**src/rtl/mem_bus_arbiter.sv**
```systemverilog
// mem_bus_arbiter
// Shares a single-port 256x16 RAM, a write-only LED register and a read-only
// switch port between two bus masters (r0 = cpu, r1 = loader/debug master).
// Owns address decode, arbitration, write steering and the one-cycle read
// return path.
// Optional feature macro: ARB_RR_EN
//   defined   -> round-robin arbitration on simultaneous requests
//   undefined -> fixed priority r0 > r1 with a starvation breaker for r1

module mem_bus_arbiter #(
   parameter int         STARVE_MAX = 4,
   parameter logic [8:0] LED_ADDR   = 9'h100,
   parameter logic [8:0] SW_ADDR    = 9'h140
) (
   input  logic        clk,
   input  logic        reset,
   input  logic [1:0]  r0_cmd,
   input  logic [8:0]  r0_addr,
   input  logic [15:0] r0_wdata,
   output logic        r0_gnt,
   output logic        r0_rvalid,
   output logic [15:0] r0_rdata,
   input  logic [1:0]  r1_cmd,
   input  logic [8:0]  r1_addr,
   input  logic [15:0] r1_wdata,
   output logic        r1_gnt,
   output logic        r1_rvalid,
   output logic [15:0] r1_rdata,
   output logic [7:0]  ram_addr,
   output logic        ram_write,
   output logic [15:0] ram_din,
   input  logic [15:0] ram_dout,
   input  logic [7:0]  sw,
   output logic [8:0]  led
);

   localparam logic [1:0] CMD_WRITE = 2'b01;
   localparam logic [1:0] CMD_READ  = 2'b10;

   // Per-cycle arbitration outcome; the registered copy doubles as the
   // "who owns the pending read" tag for the next cycle.
   typedef enum logic [1:0] {
      IDLE   = 2'd0,
      GRANT0 = 2'd1,
      GRANT1 = 2'd2
   } arbState_t;

   // Where the data for a pending read comes from.
   typedef enum logic [1:0] {
      SRC_ZERO = 2'd0,
      SRC_RAM  = 2'd1,
      SRC_SW   = 2'd2
   } readSrc_t;

   arbState_t   state_d, state_q;
   logic        pendValid_d, pendValid_q;
   readSrc_t    pendSrc_d, pendSrc_q;
   logic [8:0]  led_d, led_q;
   logic [7:0]  swCap_q;

   logic        r0Req, r1Req;
   logic        conflictToR1;
   logic [1:0]  winCmd;
   logic [8:0]  winAddr;
   logic [15:0] winWdata;
   logic        winWrite, winRead;
   logic [15:0] readMux;

`ifdef ARB_RR_EN
   arbState_t   lastWin_d, lastWin_q;
`else
   localparam int CNT_W = $clog2(STARVE_MAX + 1);
   logic [CNT_W-1:0] starveCnt_d, starveCnt_q;
`endif

   // Only write and read are real requests; 00 and 11 are ignored
   always_comb begin
      r0Req = (r0_cmd == CMD_WRITE) || (r0_cmd == CMD_READ);
      r1Req = (r1_cmd == CMD_WRITE) || (r1_cmd == CMD_READ);
   end

`ifdef ARB_RR_EN
   // On a conflict, the master that did not win last time goes first
   always_comb begin
      conflictToR1 = (lastWin_q == GRANT0);
   end
`else
   // On a conflict r0 wins unless r1 has been starved long enough
   always_comb begin
      conflictToR1 = (starveCnt_q == CNT_W'(STARVE_MAX));
   end
`endif

   // Pick this cycle's winner; nobody is granted while reset is held
   always_comb begin
      state_d = IDLE;
      if (!reset) begin
         if (r0Req && r1Req) begin
            state_d = conflictToR1 ? GRANT1 : GRANT0;
         end else if (r0Req) begin
            state_d = GRANT0;
         end else if (r1Req) begin
            state_d = GRANT1;
         end
      end
   end

   // Steer the winner onto the RAM/LED side and prepare the read tag
   always_comb begin
      winCmd      = 2'b00;
      winAddr     = 9'h000;
      winWdata    = 16'h0000;
      case (state_d)
         GRANT0: begin
            winCmd   = r0_cmd;
            winAddr  = r0_addr;
            winWdata = r0_wdata;
         end
         GRANT1: begin
            winCmd   = r1_cmd;
            winAddr  = r1_addr;
            winWdata = r1_wdata;
         end
         default: begin
         end
      endcase

      winWrite  = (winCmd == CMD_WRITE);
      winRead   = (winCmd == CMD_READ);

      r0_gnt    = (state_d == GRANT0);
      r1_gnt    = (state_d == GRANT1);
      ram_addr  = winAddr[7:0];
      ram_write = winWrite && !winAddr[8];
      ram_din   = winWdata;

      led_d = led_q;
      if (winWrite && (winAddr == LED_ADDR)) begin
         led_d = winWdata[8:0];
      end

      pendValid_d = winRead;
      if (!winAddr[8]) begin
         pendSrc_d = SRC_RAM;
      end else if (winAddr == SW_ADDR) begin
         pendSrc_d = SRC_SW;
      end else begin
         pendSrc_d = SRC_ZERO;
      end
   end

`ifdef ARB_RR_EN
   // Remember the most recent winner; idle cycles leave it alone
   always_comb begin
      lastWin_d = (state_d == IDLE) ? lastWin_q : state_d;
   end
`else
   // Count cycles r1 asks and loses; any r1 grant or idle r1 clears it
   always_comb begin
      starveCnt_d = '0;
      if (r1Req && (state_d != GRANT1)) begin
         starveCnt_d = starveCnt_q + CNT_W'(1);
      end
   end
`endif

   // State, read tag, LED register and switch snapshot
   always_ff @(posedge clk) begin
      if (reset) begin
         state_q     <= IDLE;
         pendValid_q <= 1'b0;
         pendSrc_q   <= SRC_ZERO;
         led_q       <= 9'h000;
         swCap_q     <= 8'h00;
`ifdef ARB_RR_EN
         lastWin_q   <= GRANT1;
`else
         starveCnt_q <= '0;
`endif
      end else begin
         state_q     <= state_d;
         pendValid_q <= pendValid_d;
         pendSrc_q   <= pendSrc_d;
         led_q       <= led_d;
         swCap_q     <= sw;
`ifdef ARB_RR_EN
         lastWin_q   <= lastWin_d;
`else
         starveCnt_q <= starveCnt_d;
`endif
      end
   end

   // Return read data one cycle after the grant, to the master that won it
   always_comb begin
      case (pendSrc_q)
         SRC_RAM: readMux = ram_dout;
         SRC_SW:  readMux = {8'h00, swCap_q};
         default: readMux = 16'h0000;
      endcase
      r0_rvalid = pendValid_q && (state_q == GRANT0) && !reset;
      r1_rvalid = pendValid_q && (state_q == GRANT1) && !reset;
      r0_rdata  = r0_rvalid ? readMux : 16'h0000;
      r1_rdata  = r1_rvalid ? readMux : 16'h0000;
      led       = led_q;
   end

endmodule

```
**config.mk**
```make
export PLATFORM = ihp-sg13g2
export DESIGN_NAME = mem_bus_arbiter
export DESIGN_NICKNAME = d
export VERILOG_FILES = /design/src/rtl/mem_bus_arbiter.sv
export SDC_FILE = /design/constraint.sdc
export NUM_CORES = 1
export LEC_CHECK = 0
export ABC_CLOCK_PERIOD_IN_PS = 3400
export BUFFER_PORTS_ARGS = -buffer_cell sg13g2_buf_2
export CORE_MARGIN = 17
export CORE_UTILIZATION = 40
export CTS_CLUSTER_DIAMETER = 60
export DETAILED_ROUTE_END_ITERATION = 8
export PLACE_DENSITY_LB_ADDON = 0.08
export SLEW_MARGIN = 20
export SYNTH_ARGS = -nofsm -noshare
export SYNTH_HDL_FRONTEND = slang
export SYNTH_SLANG_ARGS = --single-unit
```
**constraint.sdc**
```tcl
create_clock -name clk -period 3.4 [get_ports clk]
set_input_delay 0.85 -clock clk [delete_from_list [all_inputs] [get_ports clk]]
set_output_delay 0.85 -clock clk [all_outputs]
set_load 0.03 [all_outputs]
```
==> qor.txt, run 1 <==
Clock-pin slew on the worst setup and hold paths -> 0.04 ns
Per-cell routed wire length -> 22.4 um
Row cnt -> 22
Starting DRC count in detailed routing -> 62
Via count -> 1915
Clk buf depth -> 2
Vias per inst -> 4.73
Post-Syn Instances -> 220
Post-Syn Area per Cell -> 14.2 um2
Leakage power -> 184 nW
Clock Skew -> 0.00175 ns
Initial antenna violation count -> 0
Clock net sink count -> 25
Fillers -> 413
Final nets -> 484
# setup viols final -> 0
Synth Cell Area -> 0.00312 mm2
Mux cell area share after synthesis -> 0.0524
Top Ports -> 150
Main combinational cell family by area after synthesis -> simple AND/OR/NAND/NOR gates
Yosys cell types -> 26
Nature of the critical path endpoint -> primary output
Port Buf Inserts -> 149
First-pass DRT Iterations -> 4
Register area share after synthesis -> 0.393
Total power -> 0.674 mW
Core area -> 0.00730 mm2
Width of the die -> 122 um
CTS tree -> done
Actual slew at the worst max-slew pin -> 0.411 ns
Final Hold Viols -> 0
RSZ-0062 raised after global routing -> no
Max-fanout violation count -> 0
Root buf cell -> buf_4
Die height -> 122 um
Post-synthesis compound-gate area fraction -> 0.154
FMAX -> 327 MHz
H-Tree Depth -> 2
Max_cap viols -> 0
Status -> finished clean
# DRC -> 0
GR Overflow Total -> 0
Ys Warns -> 1
Hold crit path type -> register to register
CTS buffer count -> 5
Final Wtd Congestion -> 0.555
Worst IR drop on VDD -> 0.00131 V
Yosys reg bits -> 25
Initial core utilization -> 0.427
Largest net degree at the start of global routing -> 9
Hold_buf cts -> 0
Simple-Gate Fraction of Synth Area -> 0.319
WL final -> 9.07 mm
First-pass GRT wire length -> 13.1 mm
Final TNS setup -> 0 ns
Gr usage total -> 0.0785
Post-CTS setup buffers -> 0
Die area -> 0.0150 mm2
Tap Cells -> 0
Number of gates resized after CTS -> 0
Crit path DAT -> 2.21 ns
Startpoint Class -> input port
Slew HR -> 0.836
Cell Pwr Density -> 142 mW/mm2
Worst-path fanout max -> 8
Final HPWL DP -> 8.02 mm
Vias in the first global route -> 2029
Required @ worst endpoint -> 2.55 ns
Fin crit share -> 0.901
Clock Latency Late Sink -> 0.19 ns
Area growth syn-to-layout -> 51.8%
XOR/XNOR Fraction of Synth Area -> 0.0140
Share of layout cells above drive strength 1 -> 0.400
Crit path kind -> input port to primary output
Slew Limit Fails -> 0
Antenna viol nets, final -> 0
Tmin final -> 3.06 ns
Antenna cells -> 0
registers in the layout, summed over array words and instances (netlist names):
register	cells
led	9
swCap_q	8
starveCnt_q	3
pendSrc_q	2
state_q	2
pendValid_q	1
metal layers:
| layer | vias up | track usage | routed length (um) |
|---|---|---|---|
| Metal1 | 1103 | - | - |
| Metal2 | 800 | 0.194 | 5030 |
| Metal3 | 12 | 0.128 | 3950 |
| Metal4 | 0 | 0 | 90 |
| Metal5 | - | 0 | 0 |
cell usage in the layout (no fill, tap or decap), drive strengths merged:
| cell | count |
|---|---|
| a21o | 9 |
| a21oi | 8 |
| a221oi | 2 |
| a22oi | 18 |
| and2 | 19 |
| and3 | 1 |
| buf | 173 |
| dfrbpq | 25 |
| inv | 15 |
| mux2 | 9 |
| nand2 | 10 |
| nand2b | 2 |
| nand3 | 14 |
| nand3b | 3 |
| nand4 | 1 |
| nor2 | 35 |
| nor2b | 25 |
| nor3 | 1 |
| nor4 | 2 |
| o21ai | 4 |
| or2 | 1 |
| tiehi | 25 |
| xor2 | 3 |
cells by family (layout without fill, tap and decap cells):
logic type	Yosys count	count (layout)
AO/OA/AOI/OAI	41	41
XOR/XNOR	3	3
buffers and inverters	27	188
flip-flops	25	25
multiplexers	9	9
other	1	25
AND/OR/NAND/NOR	114	114
stage by stage:
stage               cells  cell area (um2)  hold WS, ns  setup WS, ns  utilization
detailed placement    397             4640        0.309         0.347        0.636
floorplan             244             3290        0.287         0.534            -
global route          405             4730        0.337         0.207        0.648
finish                405             4730        0.323         0.338        0.648
CTS                   405             4730        0.322         0.338        0.648
global placement      397             4640        0.316         0.404        0.636
Yosys cell counts:
library cell	number	area share
nor2_1	35	0.082
dfrbpq_1	25	0.39
nor2b_1	25	0.073
and2_1	19	0.055
a22oi_1	18	0.063
nand3_1	14	0.041
inv_1	12	0.021
nand2_1	10	0.023
a21o_1	9	0.037
mux2_1	9	0.052
buf_1	8	0.019
a21oi_2	6	0.028
buf_2	4	0.012
o21ai_1	4	0.012
buf_4	3	0.014
nand3b_1	3	0.012
xor2_1	3	0.014
a21oi_1	2	0.0058
a221oi_1	2	0.0093
nand2b_1	2	0.0058
nor4_2	2	0.014
and3_1	1	0.0041
nand4_1	1	0.0035
nor3_1	1	0.0029
or2_1	1	0.0029
tiehi	1	0.0023
report_power, final:
group / internal, mW / switching (mW)
logic: 0.0646 / 0.0831
clock network: 0.0569 / 0.0599
registers: 0.407 / 0.00228
total: 0.528 / 0.145
critical path, cell delays in order:
cell     delay [ns]
buf_2          0.08
xor2_1         0.13
o21ai_1        0.20
and2_1         0.22
and2_1         0.18
buf_1          0.18
buf_1          0.14
a22oi_1        0.10
inv_1          0.04
buf_2          0.11
path summary, 6_finish.rpt:
kind,slack (ns),endpoint,depth (start not counted),startpoint
setup / recovery,0.34,ram_din[11],10,r0_cmd[0]
hold / removal,0.32,starveCnt_q[0]$_SDFF_PP0_,1,starveCnt_q[0]$_SDFF_PP0_
setup reg to reg,1.49,led[7]$_SDFFE_PP0P_,8,starveCnt_q[0]$_SDFF_PP0_
hold reg to reg,0.32,starveCnt_q[0]$_SDFF_PP0_,1,starveCnt_q[0]$_SDFF_PP0_
final cells by class:
class | instances | area (um2) | share of cell area
clock inverters | 3 | 16.3 | 0.00345
tie cells | 25 | 181 | 0.0383
repair buffers | 168 | 1490 | 0.315
multi-input cells | 167 | 1680 | 0.355
inverters | 12 | 65.3 | 0.0138
flip-flops and latches | 25 | 1220 | 0.259
clock buffers | 5 | 72.6 | 0.0153
Power figures use the tool's default switching activity.
==> run 2: changes to the inputs <==
==> config.mk (replaced) <==
export PLATFORM = ihp-sg13g2
export DESIGN_NAME = mem_bus_arbiter
export DESIGN_NICKNAME = d
export VERILOG_FILES = /design/src/rtl/mem_bus_arbiter.sv
export SDC_FILE = /design/constraint.sdc
export NUM_CORES = 1
export LEC_CHECK = 0
export ABC_CLOCK_PERIOD_IN_PS = 2600
export BUFFER_PORTS_ARGS = -buffer_cell sg13g2_buf_2
export CORE_MARGIN = 17
export CORE_UTILIZATION = 38
export CTS_CLUSTER_DIAMETER = 60
export DETAILED_ROUTE_END_ITERATION = 8
export PLACE_DENSITY_LB_ADDON = 0.08
export SYNTH_ARGS = -nofsm -noshare
export SYNTH_HDL_FRONTEND = slang
export SYNTH_SLANG_ARGS = --single-unit
==> constraint.sdc (replaced) <==
create_clock -name clk -period 2.6 [get_ports clk]
set_input_delay 0.65 -clock clk [delete_from_list [all_inputs] [get_ports clk]]
set_output_delay 0.65 -clock clk [all_outputs]
set_load 0.03 [all_outputs]
==> run 2 against run 1 <==
Setup slack got worse by 0.18 ns. Final cell count stayed put. Routed wire length grew 1.3%. Sequential power grew 31%. Clock skew is 0.0030 ns higher. Via count is 0.31% higher. Total power is 32% higher. First-iteration DRC count is 1.6% lower. Critical path depth decreased by 1. Clock power grew 37%. Combinational power up 30%. Final area hardly changed.
==> qor.txt, run 2 (synthesis results as in run 1) <==
Leakage power -> 222 nW
Max reg flops -> 9
Crit path DAT -> 1.80 ns
RSZ-0062 raised after global routing -> no
# DRC -> 0
Starting DRC count in detailed routing -> 61
Die area -> 0.0155 mm2
Final TNS setup -> 0 ns
Final Wtd Congestion -> 0.613
Tap Cells -> 0
First-pass GRT wire length -> 13.7 mm
Actual slew at the worst max-slew pin -> 0.316 ns
First-pass DRT Iterations -> 4
Metal4 wire len -> 55 um
Hold crit path type -> register to register
Slew HR -> 0.874
Seq. cell area -> 0.00122 mm2
GR Overflow Total -> 0
Worst IR drop on VDD -> 0.00191 V
Most frequent cells in the layout -> buf_2, nor2_1, nor2b_1, dfrbpq_1, tiehi
Vias per inst -> 4.74
Final HPWL DP -> 7.96 mm
Clock net sink count -> 25
Clock Skew -> 0.00478 ns
FMAX -> 409 MHz
H-Tree Depth -> 2
Tmin final -> 2.45 ns
Largest net degree at the start of global routing -> 9
Fillers -> 447
Crit path kind -> input port to primary output
Root buf cell -> buf_4
Layout Cells excl Fill -> 405
Status -> finished clean
Most common cell after layout, fill and taps aside -> buf_2
Max_cap viols -> 0
Pre-CTS setup slack -> 0.168 ns
Width of the die -> 125 um
Clock-pin slew on the worst setup and hold paths -> 0.05 ns
CTS tree -> done
Final nets -> 484
Post-CTS setup buffers -> 0
Clock Latency Late Sink -> 0.20 ns
Fin crit share -> 0.941
Total power -> 0.887 mW
CTS buffer count -> 5
Initial antenna violation count -> 0
Via count -> 1921
Port Buf Inserts -> 149
Metal2 WL -> 4.69 mm
WL final -> 9.18 mm
Multi-input logic area -> 0.00168 mm2
Setup ws final -> 0.155 ns
Cell Pwr Density -> 187 mW/mm2
Share of layout cells above drive strength 1 -> 0.402
Wire length on Metal3 -> 4.44 mm
Area growth syn-to-layout -> 51.9%
Initial core utilization -> 0.397
Startpoint Class -> input port
Die height -> 125 um
Antenna viol nets, final -> 0
Number of gates resized after CTS -> 0
Clk buf depth -> 2
Antenna cells -> 0
Top Ports -> 150
Final Hold Viols -> 0
Hold_buf cts -> 0
Slew Limit Fails -> 0
Core area -> 0.00785 mm2
Required @ worst endpoint -> 1.95 ns
Placed insts -> 397
# setup viols final -> 0
Worst-path fanout max -> 8
Gr usage total -> 0.0801
Per-cell routed wire length -> 22.7 um
Vias in the first global route -> 2039
Max-fanout violation count -> 0
Nature of the critical path endpoint -> primary output
Row cnt -> 23
Hold_ws -> 0.333 ns
run 2: power by group:
part / internal [mW] / switching, mW
Combinational: 0.0847 / 0.108
Sequential: 0.531 / 0.00316
Clock: 0.0746 / 0.0851
run 2: per-stage QoR:
stage	instance area [um2]	util
2_1_floorplan	3290	-
3_3_place_gp	4640	0.592
6_report	4730	0.603
3_5_place_dp	4640	0.592
4_1_cts	4730	0.603
5_1_grt	4730	0.603
run 2: worst paths after layout:
check	startpoint	to	slack (ns)	depth (start not counted)
setup / recovery	r0_cmd[0]	ram_din[1]	0.15	9
hold reg to reg	starveCnt_q[0]$_SDFF_PP0_	starveCnt_q[0]$_SDFF_PP0_	0.33	1
hold / removal	starveCnt_q[0]$_SDFF_PP0_	starveCnt_q[0]$_SDFF_PP0_	0.33	1
setup reg to reg	starveCnt_q[1]$_SDFF_PP0_	led[0]$_SDFFE_PP0P_	0.90	9
run 2: area by class of cell:
class,count,area share
tie cells,25,0.0383
clock inverters,3,0.00345
inverters,12,0.0138
multi-input cells,167,0.355
flip-flops and latches,25,0.259
clock buffers,5,0.0153
repair buffers,168,0.315
run 2: critical path, cell delays in order:
cell     delay [ns]
buf_2          0.07
xor2_1         0.14
o21ai_1        0.08
and2_1         0.16
and2_1         0.18
buf_1          0.18
and2_1         0.13
a21o_1         0.08
buf_2          0.12
run 2: routing by layer:
metal / vias up / share of wire / global-route usage
Metal2: 807 / 0.51 / 0.186
Metal5: - / 0 / 0
Metal1: 1100 / - / -
Metal3: 14 / 0.48 / 0.140
Metal4: 0 / 0.0060 / 0
==> run 3: changes to the inputs <==
--- a/config.mk
+++ b/config.mk
@@ -7,11 +7,13 @@
 export LEC_CHECK = 0
 export ABC_CLOCK_PERIOD_IN_PS = 2600
 export BUFFER_PORTS_ARGS = -buffer_cell sg13g2_buf_2
+export CELL_PAD_IN_SITES_DETAIL_PLACEMENT = 0
+export CELL_PAD_IN_SITES_GLOBAL_PLACEMENT = 1
 export CORE_MARGIN = 17
-export CORE_UTILIZATION = 38
+export CORE_UTILIZATION = 27
 export CTS_CLUSTER_DIAMETER = 60
 export DETAILED_ROUTE_END_ITERATION = 8
-export PLACE_DENSITY_LB_ADDON = 0.08
+export PLACE_DENSITY_LB_ADDON = 0.1
 export SYNTH_ARGS = -nofsm -noshare
 export SYNTH_HDL_FRONTEND = slang
 export SYNTH_SLANG_ARGS = --single-unit
==> run 3 against run 2 <==
Routed wire length is 5.6% higher. Combinational power about the same. Core utilization is 17 points lower. Count of clock-buffer cells in the layout unchanged. Hold slack worse by 0.0012 ns. Total power rose by 0.32%. Die area grew 29%. Sequential power barely moved. Final area grew 0.31%. Setup slack improved by 0.0086 ns. Critical path depth unchanged. Largest cell class unchanged.
==> qor.txt, run 3 (synthesis results as in run 1) <==
Slew HR -> 0.849
Area growth syn-to-layout -> 52.3%
Post-CTS setup buffers -> 0
Design area -> 0.00475 mm2
Cell Pwr Density -> 187 mW/mm2
Die area -> 0.0200 mm2
Bufs and invs on worst path -> 4
FMAX -> 410 MHz
RSZ-0062 raised after global routing -> no
Slew Limit Fails -> 0
Final Wtd Congestion -> 0.560
Final core utilization -> 0.435
Pre-CTS setup slack -> 0.174 ns
Per-cell routed wire length -> 23.8 um
Metal2 usage -> 0.156
Final TNS setup -> 0 ns
Number of gates resized after CTS -> 0
Status -> finished clean
GR Overflow Total -> 0
Antenna viol nets, final -> 0
Final HPWL DP -> 8.51 mm
Crit path DAT -> 1.79 ns
Hold crit path type -> register to register
Crit path kind -> input port to primary output
CP peak stage delay -> 0.17 ns
Core area -> 0.0109 mm2
Actual slew at the worst max-slew pin -> 0.380 ns
Worst-path fanout max -> 8
Metal4 usage -> 0
Clock Latency Late Sink -> 0.19 ns
Critical path's top delay family -> simple AND/OR/NAND/NOR gates
CTS tree -> done
Antenna cells -> 0
Max-fanout violation count -> 0
Multi-input logic area -> 0.00168 mm2
H-Tree Depth -> 2
CP Cell Sequence -> buf_2, xor2_1, nand3_1, and2_1, and2_1, buf_1, a22oi_1, inv_1, buf_2
Final Hold Viols -> 0
Share of layout cells above drive strength 1 -> 0.400
Clock-pin slew on the worst setup and hold paths -> 0.05 ns
First-pass GRT wire length -> 14.3 mm
Tmin final -> 2.44 ns
Seq. cell area -> 0.00122 mm2
Required @ worst endpoint -> 1.95 ns
Die height -> 141 um
Port Buf Inserts -> 149
Most common cell after layout, fill and taps aside -> buf_2
Clock net sink count -> 25
Row cnt -> 27
Vias in the first global route -> 2145
Vias per inst -> 4.77
Most frequent cells in the layout -> buf_2, nor2_1, nor2b_1, dfrbpq_1, tiehi
Slowest stage cell on the critical path -> buf_1
First-pass DRT Iterations -> 3
Root buf cell -> buf_4
Metal3 Track Usage GR -> 0.107
DP Area -> 0.00466 mm2
Largest net degree at the start of global routing -> 9
WL final -> 9.70 mm
Initial antenna violation count -> 0
Startpoint Class -> input port
Width of the die -> 141 um
Max_cap viols -> 0
# setup viols final -> 0
Worst IR drop on VDD -> 0.00229 V
Clock Skew -> 0.00427 ns
Initial core utilization -> 0.285
Nature of the critical path endpoint -> primary output
Leakage power -> 405 nW
Setup ws final -> 0.163 ns
GRT busiest layer -> Metal2
Fin crit share -> 0.937
Clk buf depth -> 2
Final nets -> 486
Tap Cells -> 0
# DRC -> 0
Max reg flops -> 9
Hold_buf cts -> 0
Fillers -> 731
Gr usage total -> 0.0644
Top Ports -> 150
Starting DRC count in detailed routing -> 60
Via count -> 1943
CTS buffer count -> 5
[run 3: cell types whose count changed in the layout (fill, tap and decap cells not counted), sizes merged]
cell  delta
buf      +2
[run 3: cell type report]
type	instances	area share
clock buffers	5	0.0153
clock inverters	3	0.00344
inverters	12	0.0138
multi-input cells	167	0.354
flip-flops and latches	25	0.258
tie cells	25	0.0382
repair buffers	170	0.317
[run 3: routing by layer]
layer	routed length, um	vias up
Metal3	4550	0
Metal2	5140	836
Metal1	-	1107
Metal5	0	-
Metal4	0	0
[run 3: worst register-to-register path: cells and delay by family, from the launching register on]
| kind | cells | stage delay, ns |
|---|---|---|
| mux | 1 | 0.18 |
| flops | 1 | 0.23 |
| simple gates | 5 | 0.70 |
| compound gates | 1 | 0.08 |
| buf+inv | 2 | 0.39 |
[run 3: where the power goes]
| group | total (mW) | switching (mW) | internal, mW |
|---|---|---|---|
| Sequential | 0.535 | 0.00333 | 0.531 |
| Combinational | 0.195 | 0.109 | 0.0851 |
| Clock | 0.161 | 0.0860 | 0.0746 |
[run 3: worst paths after layout]
| kind | endpoint | from | cells past startpoint | slack, ns |
|---|---|---|---|---|
| worst min register to register | starveCnt_q[2]$_SDFF_PP0_ | starveCnt_q[2]$_SDFF_PP0_ | 2 | 0.33 |
| worst min-delay path | starveCnt_q[2]$_SDFF_PP0_ | starveCnt_q[2]$_SDFF_PP0_ | 2 | 0.33 |
| worst max register to register | led[0]$_SDFFE_PP0P_ | starveCnt_q[0]$_SDFF_PP0_ | 9 | 0.92 |
| worst max-delay path | ram_din[11] | r1_cmd[0] | 9 | 0.16 |
[run 3: stage by stage]
step | cells | hold slack (ns) | power, mW
floorplan | 244 | 0.287 | 0.652
global placement | 399 | 0.320 | 0.736
detailed placement | 399 | 0.321 | 0.736
CTS | 407 | 0.336 | 0.899
global route | 407 | 0.366 | 0.931
finish | 407 | 0.332 | 0.890
